===== src/rtl/queen_pkg.sv =====
// queen_pkg: shared board size, index/state types and row-vector packing width for the queen sequencer.
package queen_pkg;
   localparam int N_BOARD = 12;
   localparam int ROW_W = 4 * N_BOARD;
   typedef logic [3:0] col_t;
   typedef logic [3:0] row_t;
   typedef logic [2:0] state_t;
   localparam state_t ST_IDLE  = 3'd0;
   localparam state_t ST_LOAD  = 3'd1;
   localparam state_t ST_START = 3'd2;
   localparam state_t ST_WAIT  = 3'd3;
   localparam state_t ST_OUT   = 3'd4;
endpackage


===== src/rtl/queen_out_ser.sv =====
// queen_out_ser: loads a packed N-column result and emits one 4-bit row per cycle, column 0 first.
module queen_out_ser #(
   parameter int N = 12
) (
   input  logic           clk,
   input  logic           rst,
   input  logic           load_i,
   input  logic [4*N-1:0] data_i,
   output logic           out_valid_o,
   output logic [3:0]     out_o,
   output logic           last_o
);
   logic [4*N-1:0] sh_q;
   logic [3:0]     cnt_q;
   logic           vld_q;
   assign last_o      = vld_q && (cnt_q == 4'(N - 1));
   assign out_valid_o = vld_q;
   assign out_o       = vld_q ? sh_q[3:0] : 4'h0;
   always_ff @(posedge clk or posedge rst) begin
      if (rst) begin
         sh_q  <= '0;
         cnt_q <= '0;
         vld_q <= 1'b0;
      end else if (load_i) begin
         sh_q  <= data_i;
         cnt_q <= '0;
         vld_q <= 1'b1;
      end else if (vld_q) begin
         sh_q  <= {4'h0, sh_q[4*N-1:4]};
         cnt_q <= cnt_q + 4'd1;
         vld_q <= !last_o;
      end
   end
endmodule


===== src/rtl/queen_seq_ctrl.sv =====
// queen_seq_ctrl: collects pre-placed queens, launches the solver and streams its solution column by column.
// Optional watchdog in WAIT enabled by defining QUEEN_TMO_EN.
module queen_seq_ctrl
   import queen_pkg::*;
#(
   parameter int N       = N_BOARD,
   parameter int TMO_CYC = 4096
) (
   input  logic           clk,
   input  logic           rst,
   input  logic           in_valid_num,
   input  logic [2:0]     in_num,
   input  logic           in_valid,
   input  col_t           col,
   input  row_t           row,
   output logic           slv_start,
   output logic [N-1:0]   slv_fix_mask,
   output logic [4*N-1:0] slv_fix_row,
   input  logic           slv_done,
   input  logic [4*N-1:0] slv_sol_row,
   output logic           out_valid,
   output logic [3:0]     out
);
   state_t         state_q, state_d;
   logic [2:0]     num_q, num_d, cnt_q, cnt_d;
   logic [N-1:0]   mask_q, mask_d;
   logic [4*N-1:0] fix_q, fix_d;
   logic           tmo_hit, ser_load, ser_last;
`ifdef QUEEN_TMO_EN
   localparam int TW = $clog2(TMO_CYC + 1);
   logic [TW-1:0] tmo_q;
   assign tmo_hit = (state_q == ST_WAIT) && !slv_done && (tmo_q == TW'(TMO_CYC - 1));
   always_ff @(posedge clk or posedge rst) begin
      if (rst) tmo_q <= '0;
      else tmo_q <= (state_q == ST_WAIT) ? tmo_q + 1'b1 : '0;
   end
`else
   logic unused_tmo;
   assign unused_tmo = ^TMO_CYC;
   assign tmo_hit = 1'b0;
`endif
   // a timeout reports an all-15 board so downstream can tell it from any legal solution
   assign ser_load     = (state_q == ST_WAIT) && (slv_done || tmo_hit);
   assign slv_start    = (state_q == ST_START);
   assign slv_fix_mask = mask_q;
   assign slv_fix_row  = fix_q;
   always_comb begin
      state_d = state_q;
      num_d   = num_q;
      cnt_d   = cnt_q;
      mask_d  = mask_q;
      fix_d   = fix_q;
      case (state_q)
         ST_IDLE: if (in_valid_num) begin
            num_d   = in_num;
            cnt_d   = '0;
            mask_d  = '0;
            fix_d   = '0;
            state_d = (in_num == 3'd0) ? ST_START : ST_LOAD;
         end
         ST_LOAD: if (in_valid) begin
            cnt_d = cnt_q + 3'd1;
            for (int c = 0; c < N; c++)
               if (col == col_t'(c)) begin
                  mask_d[c]       = 1'b1;
                  fix_d[4*c +: 4] = row;
               end
            if (cnt_q + 3'd1 == num_q) state_d = ST_START;
         end
         ST_START: state_d = ST_WAIT;
         ST_WAIT:  state_d = ser_load ? ST_OUT : ST_WAIT;
         ST_OUT:   state_d = ser_last ? ST_IDLE : ST_OUT;
         default:  state_d = ST_IDLE;
      endcase
   end
   always_ff @(posedge clk or posedge rst) begin
      if (rst) begin
         state_q <= ST_IDLE;
         num_q   <= '0;
         cnt_q   <= '0;
         mask_q  <= '0;
         fix_q   <= '0;
      end else begin
         state_q <= state_d;
         num_q   <= num_d;
         cnt_q   <= cnt_d;
         mask_q  <= mask_d;
         fix_q   <= fix_d;
      end
   end
   queen_out_ser #(.N(N)) u_ser (
      .clk         (clk),
      .rst         (rst),
      .load_i      (ser_load),
      .data_i      (slv_done ? slv_sol_row : {4*N{1'b1}}),
      .out_valid_o (out_valid),
      .out_o       (out),
      .last_o      (ser_last)
   );
endmodule


===== config.mk =====
export PLATFORM = ihp-sg13g2
export DESIGN_NAME = queen_seq_ctrl
export DESIGN_NICKNAME = d
export VERILOG_FILES = /design/src/rtl/queen_pkg.sv /design/src/rtl/queen_out_ser.sv /design/src/rtl/queen_seq_ctrl.sv
export SDC_FILE = /design/constraint.sdc
export NUM_CORES = 1
export LEC_CHECK = 0
export BUFFER_PORTS_ARGS = -buffer_cell sg13g2_buf_4
export CORE_UTILIZATION = 55
export CTS_CLUSTER_DIAMETER = 60
export DETAILED_ROUTE_END_ITERATION = 7
export PLACE_DENSITY = 0.82
export SYNTH_ARGS = -nofsm -noshare
export SYNTH_HDL_FRONTEND = slang
export SYNTH_SLANG_ARGS = --single-unit

===== constraint.sdc =====
create_clock -name clk -period 5.4 [get_ports clk]
set_input_delay 0 -clock clk [delete_from_list [all_inputs] [get_ports clk]]
set_output_delay 0 -clock clk [all_outputs]
set_load 0.005 [all_outputs]

* Word level (Yosys, flattened, before mapping)
Cells that the tools add are included.
** Storage, ports and cells
- Flip-flop bits (word level) :: 122
- Bits of input ports :: 64
- Word-level logic and storage cells :: 135
** Cells by class
- $add $sub $neg :: 2
- Eq/ne operators :: 32
- Mux-type cells :: 48
- Reductions and logical operators :: 23
** Operator list (count)
- 2-to-1 mux 48 bit :: 5
- one-hot mux 48 bit (2 select lines) :: 1
- 2-to-1 mux 4 bit :: 15
- AND reduction 4 bit :: 12
- != test 2 bit (second input constant) :: 15
- 2-to-1 mux 12 bit :: 2
- one-hot mux 12 bit (2 select lines) :: 1
- 2-to-1 mux 3 bit :: 7
- equality test 4 bit (second input constant) :: 5
- equality test 4 x 3 -> 1 bit (second input constant) :: 4
- one-hot mux 3 bit (5 select lines) :: 1
- 2-to-1 mux 1 bit :: 14
- equality test 4 x 2 -> 1 bit (second input constant) :: 2
- equality test 3 x 2 -> 1 bit (second input constant) :: 2
- logical NOT 3 bit :: 2
- one-hot mux 3 bit (2 select lines) :: 1
- AND reduction 3 bit :: 2
- adder 4 x 1 -> 4 bit (second input constant) :: 1
- equality test 4 x 1 -> 1 bit (second input constant) :: 1
- logical NOT 4 bit :: 1
- nonzero test 2 bit :: 2
- adder 3 x 1 -> 3 bit (second input constant) :: 1
- equality test 3 x 1 -> 1 bit (second input constant) :: 1
- equality test 3 bit :: 1
- 5 further kinds :: 6

* Depth between registers and ports, before layout
Gate-level depths: netlist of run 1.
- Word-level depth :: 5
- Depth in mapped cells :: 8
- Gate-level depth less buffers :: 4

* Modules after synthesis
A second synthesis of run 1 with hierarchy kept.
** Second synthesis, totals
- Cell total of the unflattened synthesis :: 565
- Area, all modules :: 10701.2 um^2
** By module, submodules not included
- queen_seq_ctrl :: times used 1, cells each 281, area each 5945.7 um^2
- queen_out_ser :: times used 1, cells each 284, area each 4755.5 um^2

* Worst setup path after synthesis of run 1
OpenSTA, ideal clock, no wires.
- Path kind :: register to register
- Start point :: register state_q[1]
- End point :: register fix_q[13], in the netlist slv_fix_row[13]
- Setup time :: 0.118 ns
- Arrival time :: 0.899 ns
- Data required time :: 5.282 ns
- Slack :: 4.383 ns
- Cell stages (with the launch flop) :: 7
- Buffers on the path :: 2
- Path through :: dfrbpq_1 -> buf_16 -> or2_1 -> a21oi_2 -> nand4_1 -> buf_4 -> mux2_1
** Between the ends
- Cells in the longest elaborated chain, start to end :: 3
** Ends and longest elaborated chain
- start, declared :: line queen_seq_ctrl.sv:24 : state_t state_q, state_d;
- start signal, assigned :: line queen_seq_ctrl.sv:84 : state_q <= state_d;
- equality test 3 x 1 -> 1 bit / logical NOT 3 bit (equally long branches) :: line queen_seq_ctrl.sv:53 : case (state_q)
- != test 2 bit (no source line) / nonzero test 2 bit (equally long branches)
- AND reduction 4 bit (no source line)
- end signal, assigned :: line queen_seq_ctrl.sv:88 : fix_q <= fix_d;
- end, declared :: line queen_seq_ctrl.sv:27 : logic [4*N-1:0] fix_q, fix_d;
Several ways; a longest one is shown, not always the timed one.
A chain may end at the register's enable or synchronous reset.

* Final worst setup path of run 1
- Start point :: register state_q[1]
- End point :: register mask_q[11], in the netlist slv_fix_mask[11]
** Between the ends
- Cells in the longest elaborated chain, start to end :: 3
** Ends and longest elaborated chain
- equality test 3 x 1 -> 1 bit / logical NOT 3 bit (equally long branches) :: line queen_seq_ctrl.sv:53
- != test 2 bit (no source line) / nonzero test 2 bit (equally long branches)
- AND reduction 4 bit (no source line)
- end signal, assigned :: line queen_seq_ctrl.sv:87 : mask_q <= mask_d;
- end, declared :: line queen_seq_ctrl.sv:26 : logic [N-1:0] mask_q, mask_d;
Several ways; a longest one is shown, not always the timed one.

==> results of run 1 <==
through the flow:
stage	hold WS [ns]	instances	utilization (%)	power, W	worst slack, ns
2_1_floorplan	0.09557	540	-	0.002499	3.103
3_3_place_gp	0.1599	687	67.17	0.002845	3.907
3_5_place_dp	0.1630	687	67.17	0.002886	3.815
4_1_cts	0.009293	815	78.67	0.003665	3.684
5_1_grt	0.006035	815	78.67	0.003845	3.580
6_report	0.02882	815	78.67	0.003679	3.662
state kept, by name, summed over array words and instances, names as in the netlist:
signal             cells
slv_fix_mask          12
u_ser.out_valid_o      1
state_q                3
cnt_q                  3
slv_fix_row           48
u_ser.sh_q            48
num_q                  3
u_ser.cnt_q            4
routing by layer:
layer | part of all wire [%] | GRT usage [%]
Metal2 | 54 | 28.67
Metal3 | 42 | 15.29
Metal4 | 4.5 | 0.4448
Metal5 | 0.017 | 0
tightest hold or removal path, cell delays in order:
cell and delay (ns):
buf_4 0.07, nand2_1 0.04, o21ai_1 0.07, nand2_2 0.09, mux2_1 0.14
cells in the mapped netlist, types with 5 or more instances:
cell type and instances:
a21oi_1 50, and2_1 21, buf_1 16, buf_2 15, buf_4 7, buf_8 5
dfrbpq_1 122, inv_1 8, mux2_1 58, nand2_1 59, nand2_2 9, nand2b_1 16
nor2_1 9, nor2b_1 49, o21ai_1 65
final timing paths:
check                      depth (start not counted)             start  slack, ns          endpoint
setup reg to reg                                   5        state_q[1]       3.66  slv_fix_mask[11]
max in group asynchronous                          8               rst       4.03  slv_fix_mask[11]
hold reg to reg                                    2  slv_fix_mask[11]       0.30  slv_fix_mask[11]
setup / recovery                                   5        state_q[1]       3.66  slv_fix_mask[11]
hold / removal                                     5            col[2]       0.03   slv_fix_mask[5]
min in group asynchronous                          3               rst       0.25    u_ser.sh_q[37]
timing repair:
item                      4_1_cts  5_1_grt
hold endpoints to repair       83        0
hold buffers                   73        0
gates resized for setup         0        0
layout make-up:
type / instances / area share, %
clock buffers: 49 / 6.015
clock inverters: 6 / 0.2294
inverters: 8 / 0.3058
multi-input cells: 366 / 26.79
flip-flops and latches: 122 / 41.98
repair buffers: 264 / 24.68
layout by cell type, fill, tap and decap left out, drive strengths merged, types with 14 or more instances in the layout:
cell and n:
o21ai 65, buf 240, inv 14, dfrbpq 122
nand2 68, nand2b 16, nor2b 49, dlygate4sd3 73
a21oi 51, and2 21, mux2 58
power breakdown:
group	internal, W	switching, W	total, W
Combinational	0.000604	0.000458	0.00106
Clock	0.000442	0.000275	0.000717
Sequential	0.00175	0.000150	0.00190
kinds of logic after synthesis:
kind of cell,after synthesis,synth area share (%)
flops,122,57.74
xor+xnor,5,0.7011
mux,58,10.17
buf+inv,52,5.416
simple gates,182,15.13
compound gates,121,10.85
==> results.ini, run 1 <==
[grt]
grtUsageTotal_pct = 10.72
grt_max_degree = 17
grt_first_pass_wirelength_um = 35960
grt_pass1_vias = 5079
antenna_found_initial = 0
grt.overflow.total = 0

[logic_synthesis]
synth_seq_cells = 122
synth_top_area_share_pct = 57.74
synth_ff_type = dfrbpq_1
yosys.area.top_type = dfrbpq_1
synth_nets = 604
ys_seq_area_share_pct = 57.74
syn_area_sq_um = 10350
yosysUniqueCellTypes = 29
yosys_warnings = 1
postSynthCellCount = 540
yosys-top-cells-area = dfrbpq_1, mux2_1, o21ai_1, a21oi_1, nor2b_1
syn_avg_cell_area_sq_um = 19.17

[timing]
hold_viol = 0
fin_crit_ns = 1.738
period_share_pct = 32.19
setup_violations = 0
fin_tns_setup_ns = 0
drv_slew = 0
max_freq_ghz = 0.5753
drv_fanout = 1
finalClockSkew_ns = 0.01241
slew_headroom_pct = 83.08
tightestPinTransition_ns = 0.4243
rsz0062_at_grt = false

[die]
initial_utilization_pct = 57.19
fp.dieW_um = 172.2
n_tap_cell = 0
core_sq_um = 18100
io-pin-count = 130
die_y_um = 172.2
die_area_sq_um = 29650
rows = 35

[critical_path]
cp.buffers_inverters = 1
critPathKind = reg -> reg
cp-start-kind = register
cp_top_family = simple AND/OR/NAND/NOR gates
worstPathRequired_ns = 5.69
crit_chain = or2_1, a21oi_2, nand4_1, dlygate4sd3_1, a21oi_1
worstPathArrival_ns = 2.03
crit_fanout = 8
cp-end-kind = register
slowest_delay_ns = 0.55
worst_path_max_delay_cell = dlygate4sd3_1

[layout]
fin_nets = 875
drive_above_1_share_pct = 23.31
area_growth_pct = 37.55
num_antenna_cells = 0
seq_area_sq_um = 5977
finalInstanceArea_sq_um = 14240
n_fill_cell = 620
multi_input_area_sq_um = 3814

[clock_tree]
h-tree-depth = 5
path_clk_slew_ns = 0.04
postCtsSetupRepairBufs = 0
clk_latency_ns = 0.42
cts.sinks = 122
cts_tree = done
ctsRootBufferMaster = buf_4
cts_buffers = 49
ctsLongestPathBuffers = 3

[pwr]
p_per_area_nw_per_um2 = 258.4
peakVddDrop_uv = 2316
leakagePower_nw = 390.3

[place]
place_congestion = 0.5240
port_buffers = 129
dpl-instance-area_sq_um = 12160
dp_hpwl_um = 15320

[run]
drv_cap = 0

[drt]
first_iter_violations = 365
drtPass1Iterations = 4
routedWlPerCell_um = 28.69
wl_metal2_um = 12620
vias_per_cell = 5.998
wl_metal3_um = 9712
wirelength_um = 23380
antenna_left = 0
num_vias = 4888
drc_errors = 0
dr_wl_metal4_um = 1044

[outcome]
status = complete, but fails checks
violations = fanout limit

[min_path]
hp-class = in -> reg

Power figures use the tool's default switching activity.
==> run 2, diff against run 1 <==
clock period = 1.7 ns   (was 5.4 ns; I/O delays follow)
==> results.ini, run 2 (same netlist as run 1, synthesis figures left out) <==
[outcome]
status = complete, but fails checks
violations = fanout limit

[die]
initial_utilization_pct = 57.19  ; unchanged
fp.dieW_um = 172.2  ; unchanged
n_tap_cell = 0  ; unchanged
io-pin-count = 130  ; unchanged
core_sq_um = 18100  ; unchanged
rows = 35  ; unchanged
die_area_sq_um = 29650  ; unchanged
die_y_um = 172.2  ; unchanged

[timing]
setup_violations = 0  ; unchanged
period_share_pct = 93.31  ; +61 points
tightestPinTransition_ns = 0.3832  ; -0.04112 ns
slew_headroom_pct = 84.72  ; +1.6 points
max_freq_ghz = 0.6304  ; +9.6%
drv_slew = 0  ; unchanged
rsz0062_at_grt = false
fin_tns_setup_ns = 0  ; unchanged
drv_fanout = 1  ; unchanged
fin_crit_ns = 1.586  ; -0.1520 ns
hold_viol = 0  ; unchanged
finalClockSkew_ns = 0.01663  ; +0.004220 ns

[drt]
routedWlPerCell_um = 27.45  ; -4.3%
drtPass1Iterations = 4  ; unchanged
vias_per_cell = 5.900  ; -1.6%
drc_errors = 0  ; unchanged
first_iter_violations = 316  ; -13%
wl_metal2_um = 12160  ; -3.6%
wirelength_um = 22570  ; -3.5%
num_vias = 4850  ; -0.78%
wl_metal3_um = 9641  ; -0.73%
antenna_left = 0  ; unchanged
dr_wl_metal4_um = 763  ; -27%

[pwr]
p_per_area_nw_per_um2 = 815.9  ; +220%
peakVddDrop_uv = 7028  ; +200%
leakagePower_nw = 385.4  ; -1.2%
total_power_w = 0.01165  ; +220%

[layout]
finalNonFillerCells = 822  ; +0.86%
multi_input_area_sq_um = 3814  ; unchanged
n_fill_cell = 636  ; +2.6%
fin_nets = 882  ; +0.80%
area_growth_pct = 37.97
num_antenna_cells = 0  ; unchanged
drive_above_1_share_pct = 23.84  ; +0.53 points
final_common_cell = buf_4
layout_common_cells = buf_4, dfrbpq_1, dlygate4sd3_1
seq_area_sq_um = 5977  ; unchanged

[critical_path]
crit_chain = or2_1, nor2_2, nand2_1, dlygate4sd3_1, o21ai_1, dlygate4sd3_1
worstPathRequired_ns = 2.00  ; -3.69 ns
crit_fanout = 8  ; unchanged
reg2reg_slack_ns = 0.11  ; -3.55 ns
rr_startpoint = state_q[1]
worstPathArrival_ns = 1.89  ; -0.14 ns
cp-end-kind = register
cp-start-kind = register
crit_top_cell = dlygate4sd3_1
slowest_delay_ns = 0.39  ; -0.16 ns
worst_path_max_delay_cell = dlygate4sd3_1
critPathKind = reg -> reg
reg2reg_depth = 6  ; +1
r2r_end = num_q[1]

[clock_tree]
ctsRootBufferMaster = buf_4
cts_buffers = 49  ; unchanged
cts_tree = done
h-tree-depth = 5  ; unchanged
ctsLongestPathBuffers = 3  ; unchanged
cts.sinks = 122  ; unchanged
clk_latency_ns = 0.43  ; about the same
cts_resized = 0  ; unchanged
path_clk_slew_ns = 0.04  ; about the same

[run]
drv_cap = 0  ; unchanged

[min_path]
holdCritStartpoint = slv_sol_row[0]
min_to = u_ser.sh_q[0]
hp-class = in -> reg
whs_path_depth = 4  ; -1

[grt]
antenna_found_initial = 0  ; unchanged
grt_max_degree = 17  ; unchanged
grtUsageTotal_pct = 10.42  ; -0.30 points
grt.overflow.total = 0  ; unchanged
grt_pass1_vias = 5003  ; -1.5%
grt_first_pass_wirelength_um = 35050  ; -2.5%

[place]
place_congestion = 0.5269  ; +0.55%
dp.cells = 696  ; +1.3%
port_buffers = 129  ; unchanged
dp_hpwl_um = 15150  ; -1.1%

## run 2: cell types whose count changed in the layout (fill, tap and decap cells not counted)
cell	before	now
inv_1	14	13
buf_1	62	66
inv_2	0	1
buf_2	0	5
dlygate4sd3_1	73	71
## run 2: how the worst max path moves through the flow
stage               startpoint  slack, ns  cells past startpoint              end
finish              state_q[1]       0.11                      6         num_q[1]
global route        state_q[1]       0.04                      6         num_q[1]
CTS                 state_q[1]       0.13                      6         num_q[1]
detailed placement  state_q[1]       0.33                      8   u_ser.sh_q[20]
global placement    state_q[0]       0.43                      5  slv_fix_row[27]
floorplan                  rst       0.42                      1         cnt_q[0]
## run 2: layout make-up
class,instances,area share [%]
clock buffers,49,5.997
clock inverters,6,0.2287
inverters,8,0.3176
multi-input cells,366,26.71
flip-flops and latches,122,41.85
repair buffers,271,24.90
## run 2: through the flow
step           hold slack (ns)  area [sq um]  utilization, %  setup slack [ns]
6_report                0.1209         14280           78.91            0.1138
5_1_grt                0.08632         14280           78.91           0.04093
4_1_cts                 0.1041         14280           78.91            0.1288
3_5_place_dp            0.1617         12230           67.59            0.3309
3_3_place_gp            0.1609         12230           67.55            0.4324
2_1_floorplan          0.09557         10350               -            0.4219
## run 2: critical path, delay by kind of cell, from the launching register on
kind                   cells  cell delay [ns]
AND/OR/NAND/NOR            3             0.42
AO/OA/AOI/OAI              1             0.04
flip-flops                 1             0.23
buffers and inverters      2             0.78
## run 2: what timing repair did
item	in CTS	in global routing
endpoints found under the hold margin	90	0
hold buffers	71	0
setup buffers	0	0
## run 2: metal layers
layer	vias to the layer above	global-route usage, %	share of wire, %
Metal5	-	0	0.0089
Metal4	4	0.4141	3.4
Metal3	134	15.56	43
Metal2	2236	26.98	54
Metal1	2476	-	-
## run 2: where the power goes
group          internal, W  total (W)  switching [W]
Clock              0.00141    0.00227       0.000865
Sequential         0.00556    0.00605       0.000490
Combinational      0.00191    0.00333        0.00142
==> run 3, diff against run 2 <==
GPL_TIMING_DRIVEN = 0   (was unset)
PLACE_DENSITY = 0.9   (was 0.82)
==> results.ini, run 3 (same netlist as run 1, synthesis figures left out) <==
[timing]
setup_violations = 0  ; unchanged
slew_headroom_pct = 89.43  ; +4.7 points
period_share_pct = 96.20  ; +2.9 points
fin_crit_ns = 1.635  ; +0.04916 ns
max_freq_ghz = 0.6115  ; -3.0%
hold_viol = 0  ; unchanged
drv_slew = 0  ; unchanged
timing.final.ws_setup_ns = 0.06461  ; -0.04916 ns
holdWs_ns = 0.1124  ; -0.008524 ns
tightestPinTransition_ns = 0.2651  ; -0.1180 ns
drv_fanout = 1  ; unchanged
finalClockSkew_ns = 0.01039  ; -0.006247 ns

[place]
dp_hpwl_um = 17780  ; +17%
dp_slack_ns = 0.1143  ; -0.2167 ns
place_congestion = 0.5616  ; +6.6%
port_buffers = 125  ; -3.1%
dpl-instance-area_sq_um = 12550  ; +2.6%

[die]
fp.dieW_um = 172.2  ; unchanged
core_sq_um = 18100  ; unchanged
initial_utilization_pct = 57.19  ; unchanged
n_tap_cell = 0  ; unchanged
die_area_sq_um = 29650  ; unchanged
die_y_um = 172.2  ; unchanged
io-pin-count = 130  ; unchanged
rows = 35  ; unchanged

[drt]
vias_per_cell = 6.294  ; +6.7%
wirelength_um = 26700  ; +18%
first_iter_violations = 504  ; +59%
wl_metal2_um = 14280  ; +17%
wl_metal3_um = 10760  ; +12%
routedWlPerCell_um = 31.57  ; +15%
drc_errors = 0  ; unchanged
antenna_left = 0  ; unchanged
dr_wl_metal4_um = 1663  ; +120%
num_vias = 5325  ; +9.8%
drtPass1Iterations = 5  ; +1

[clock_tree]
cts_tree = done
cts_buffers = 49  ; unchanged
h-tree-depth = 5  ; unchanged
path_clk_slew_ns = 0.04  ; about the same
cts.sinks = 122  ; unchanged
ctsLongestPathBuffers = 3  ; unchanged
clk_latency_ns = 0.43  ; about the same
ctsRootBufferMaster = buf_4
postCtsSetupRepairBufs = 0  ; unchanged

[pwr]
p_int_w = 0.009090  ; +2.4%
leakagePower_nw = 375.5  ; -2.6%
netSwitchingPower_w = 0.003037  ; +9.5%
peakVddDrop_uv = 10910  ; +55%
power_frac_clock_pct = 19.0  ; -0.5 points
total_power_w = 0.01213  ; +4.1%
seqPwrFrac_pct = 49.7  ; -2.2 points
p_per_area_nw_per_um2 = 828.5  ; +1.5%
switching_share_pct = 25.04  ; +1.2 points
combinationalPowerShare_pct = 31.2  ; +2.6 points

[layout]
area_growth_pct = 41.42
layout_common_cells = buf_4, dfrbpq_1, dlygate4sd3_1
final_common_cell = buf_4
finalInstanceArea_sq_um = 14640  ; +2.5%
final_util_pct = 80.88  ; +2.0 points
drive_above_1_share_pct = 25.77  ; +1.9 points
fin_nets = 906  ; +2.7%
num_antenna_cells = 0  ; unchanged
n_fill_cell = 586  ; -7.9%

[min_path]
hp-class = in -> reg
holdCritStartpoint = slv_sol_row[28]
whs_path_depth = 4  ; unchanged
min_to = u_ser.sh_q[28]

[grt]
grt.overflow.total = 0  ; unchanged
grt_first_pass_wirelength_um = 40490  ; +16%
grt_pass1_vias = 5367  ; +7.3%
grt_max_degree = 17  ; unchanged
antenna_found_initial = 0  ; unchanged
grtUsageTotal_pct = 12.34  ; +1.9 points

[critical_path]
r2r_end = state_q[1]
critPathKind = reg -> reg
worstPathArrival_ns = 1.94  ; +0.05 ns
worstPathRequired_ns = 2.00  ; about the same
cp-end-kind = register
cp-start-kind = register
reg2reg_slack_ns = 0.06  ; -0.05 ns
rr_startpoint = state_q[0]
crit_fanout = 8  ; unchanged
reg2reg_depth = 8  ; +2
startpoint = state_q[0]

[outcome]
violations = fanout limit
status = complete, but fails checks

[run]
drv_cap = 0  ; unchanged

[run 3: cell count changes in the layout (fill, tap and decap cells not counted), sizes merged]
cell and delta:
dlygate4sd3 +2, buf +22
[run 3: repair_timing]
| item | in CTS | in global routing |
|---|---|---|
| hold buffers | 73 | 0 |
| resized for setup | 0 | 3 |
| setup endpoints to repair | 0 | 45 |
| endpoints found under the hold margin | 86 | 0 |
[run 3: cell type report]
cell class                      instances  area, sq um  area share (%)
Inverter                                8        45.36          0.3099
Timing Repair Buffer                  251         3397           23.20
Multi-Input combinational cell        366         3814           26.05
Clock inverter                          6        32.66          0.2231
Clock buffer                           49        856.4           5.850
Sequential cell                       122         5977           40.83
Buffer                                 44        517.1           3.532
[run 3: worst max path at each step]
stage                      endpoint  slack, ns  cells past startpoint
floorplan                  cnt_q[0]       0.42                      1
global placement         state_q[1]       0.04                      2
detailed placement   u_ser.sh_q[25]       0.11                     10
CTS                 slv_fix_mask[3]      0.004                      8
global route        slv_fix_mask[3]      -0.01                      8
finish                   state_q[1]       0.06                      8
[run 3: worst max-delay path: stages, from the launching register on]
cell	delay, ns
dfrbpq_1	0.22
buf_8	0.09
buf_2	0.13
buf_8	0.10
buf_1	0.18
nand2_1	0.15
a21oi_1	0.14
a221oi_1	0.11
dlygate4sd3_1	0.41
[run 3: stage by stage]
step	TNS [ns]	instances
floorplan	0	540
global placement	0	665
detailed placement	0	718
CTS	0	846
global route	-0.01178	846
finish	0	846
[run 3: layer usage]
metal	share of wire (%)	vias to the layer above	track usage (%)
Metal5	0	-	0
Metal4	6.2	0	0.9816
Metal3	40	252	17.04
Metal2	53	2542	33.24
Metal1	-	2531	-
[run 3: power groups by stage]
stage / combinational [W] / clock [W] / sequential, W
after global placement: 0.00318 / 0 / 0.00601
final: 0.00379 / 0.00231 / 0.00603
after detailed placement: 0.00348 / 0 / 0.00605
after CTS: 0.00371 / 0.00230 / 0.00603
after global routing: 0.00408 / 0.00246 / 0.00612
after floorplan: 0.00202 / 0 / 0.00590
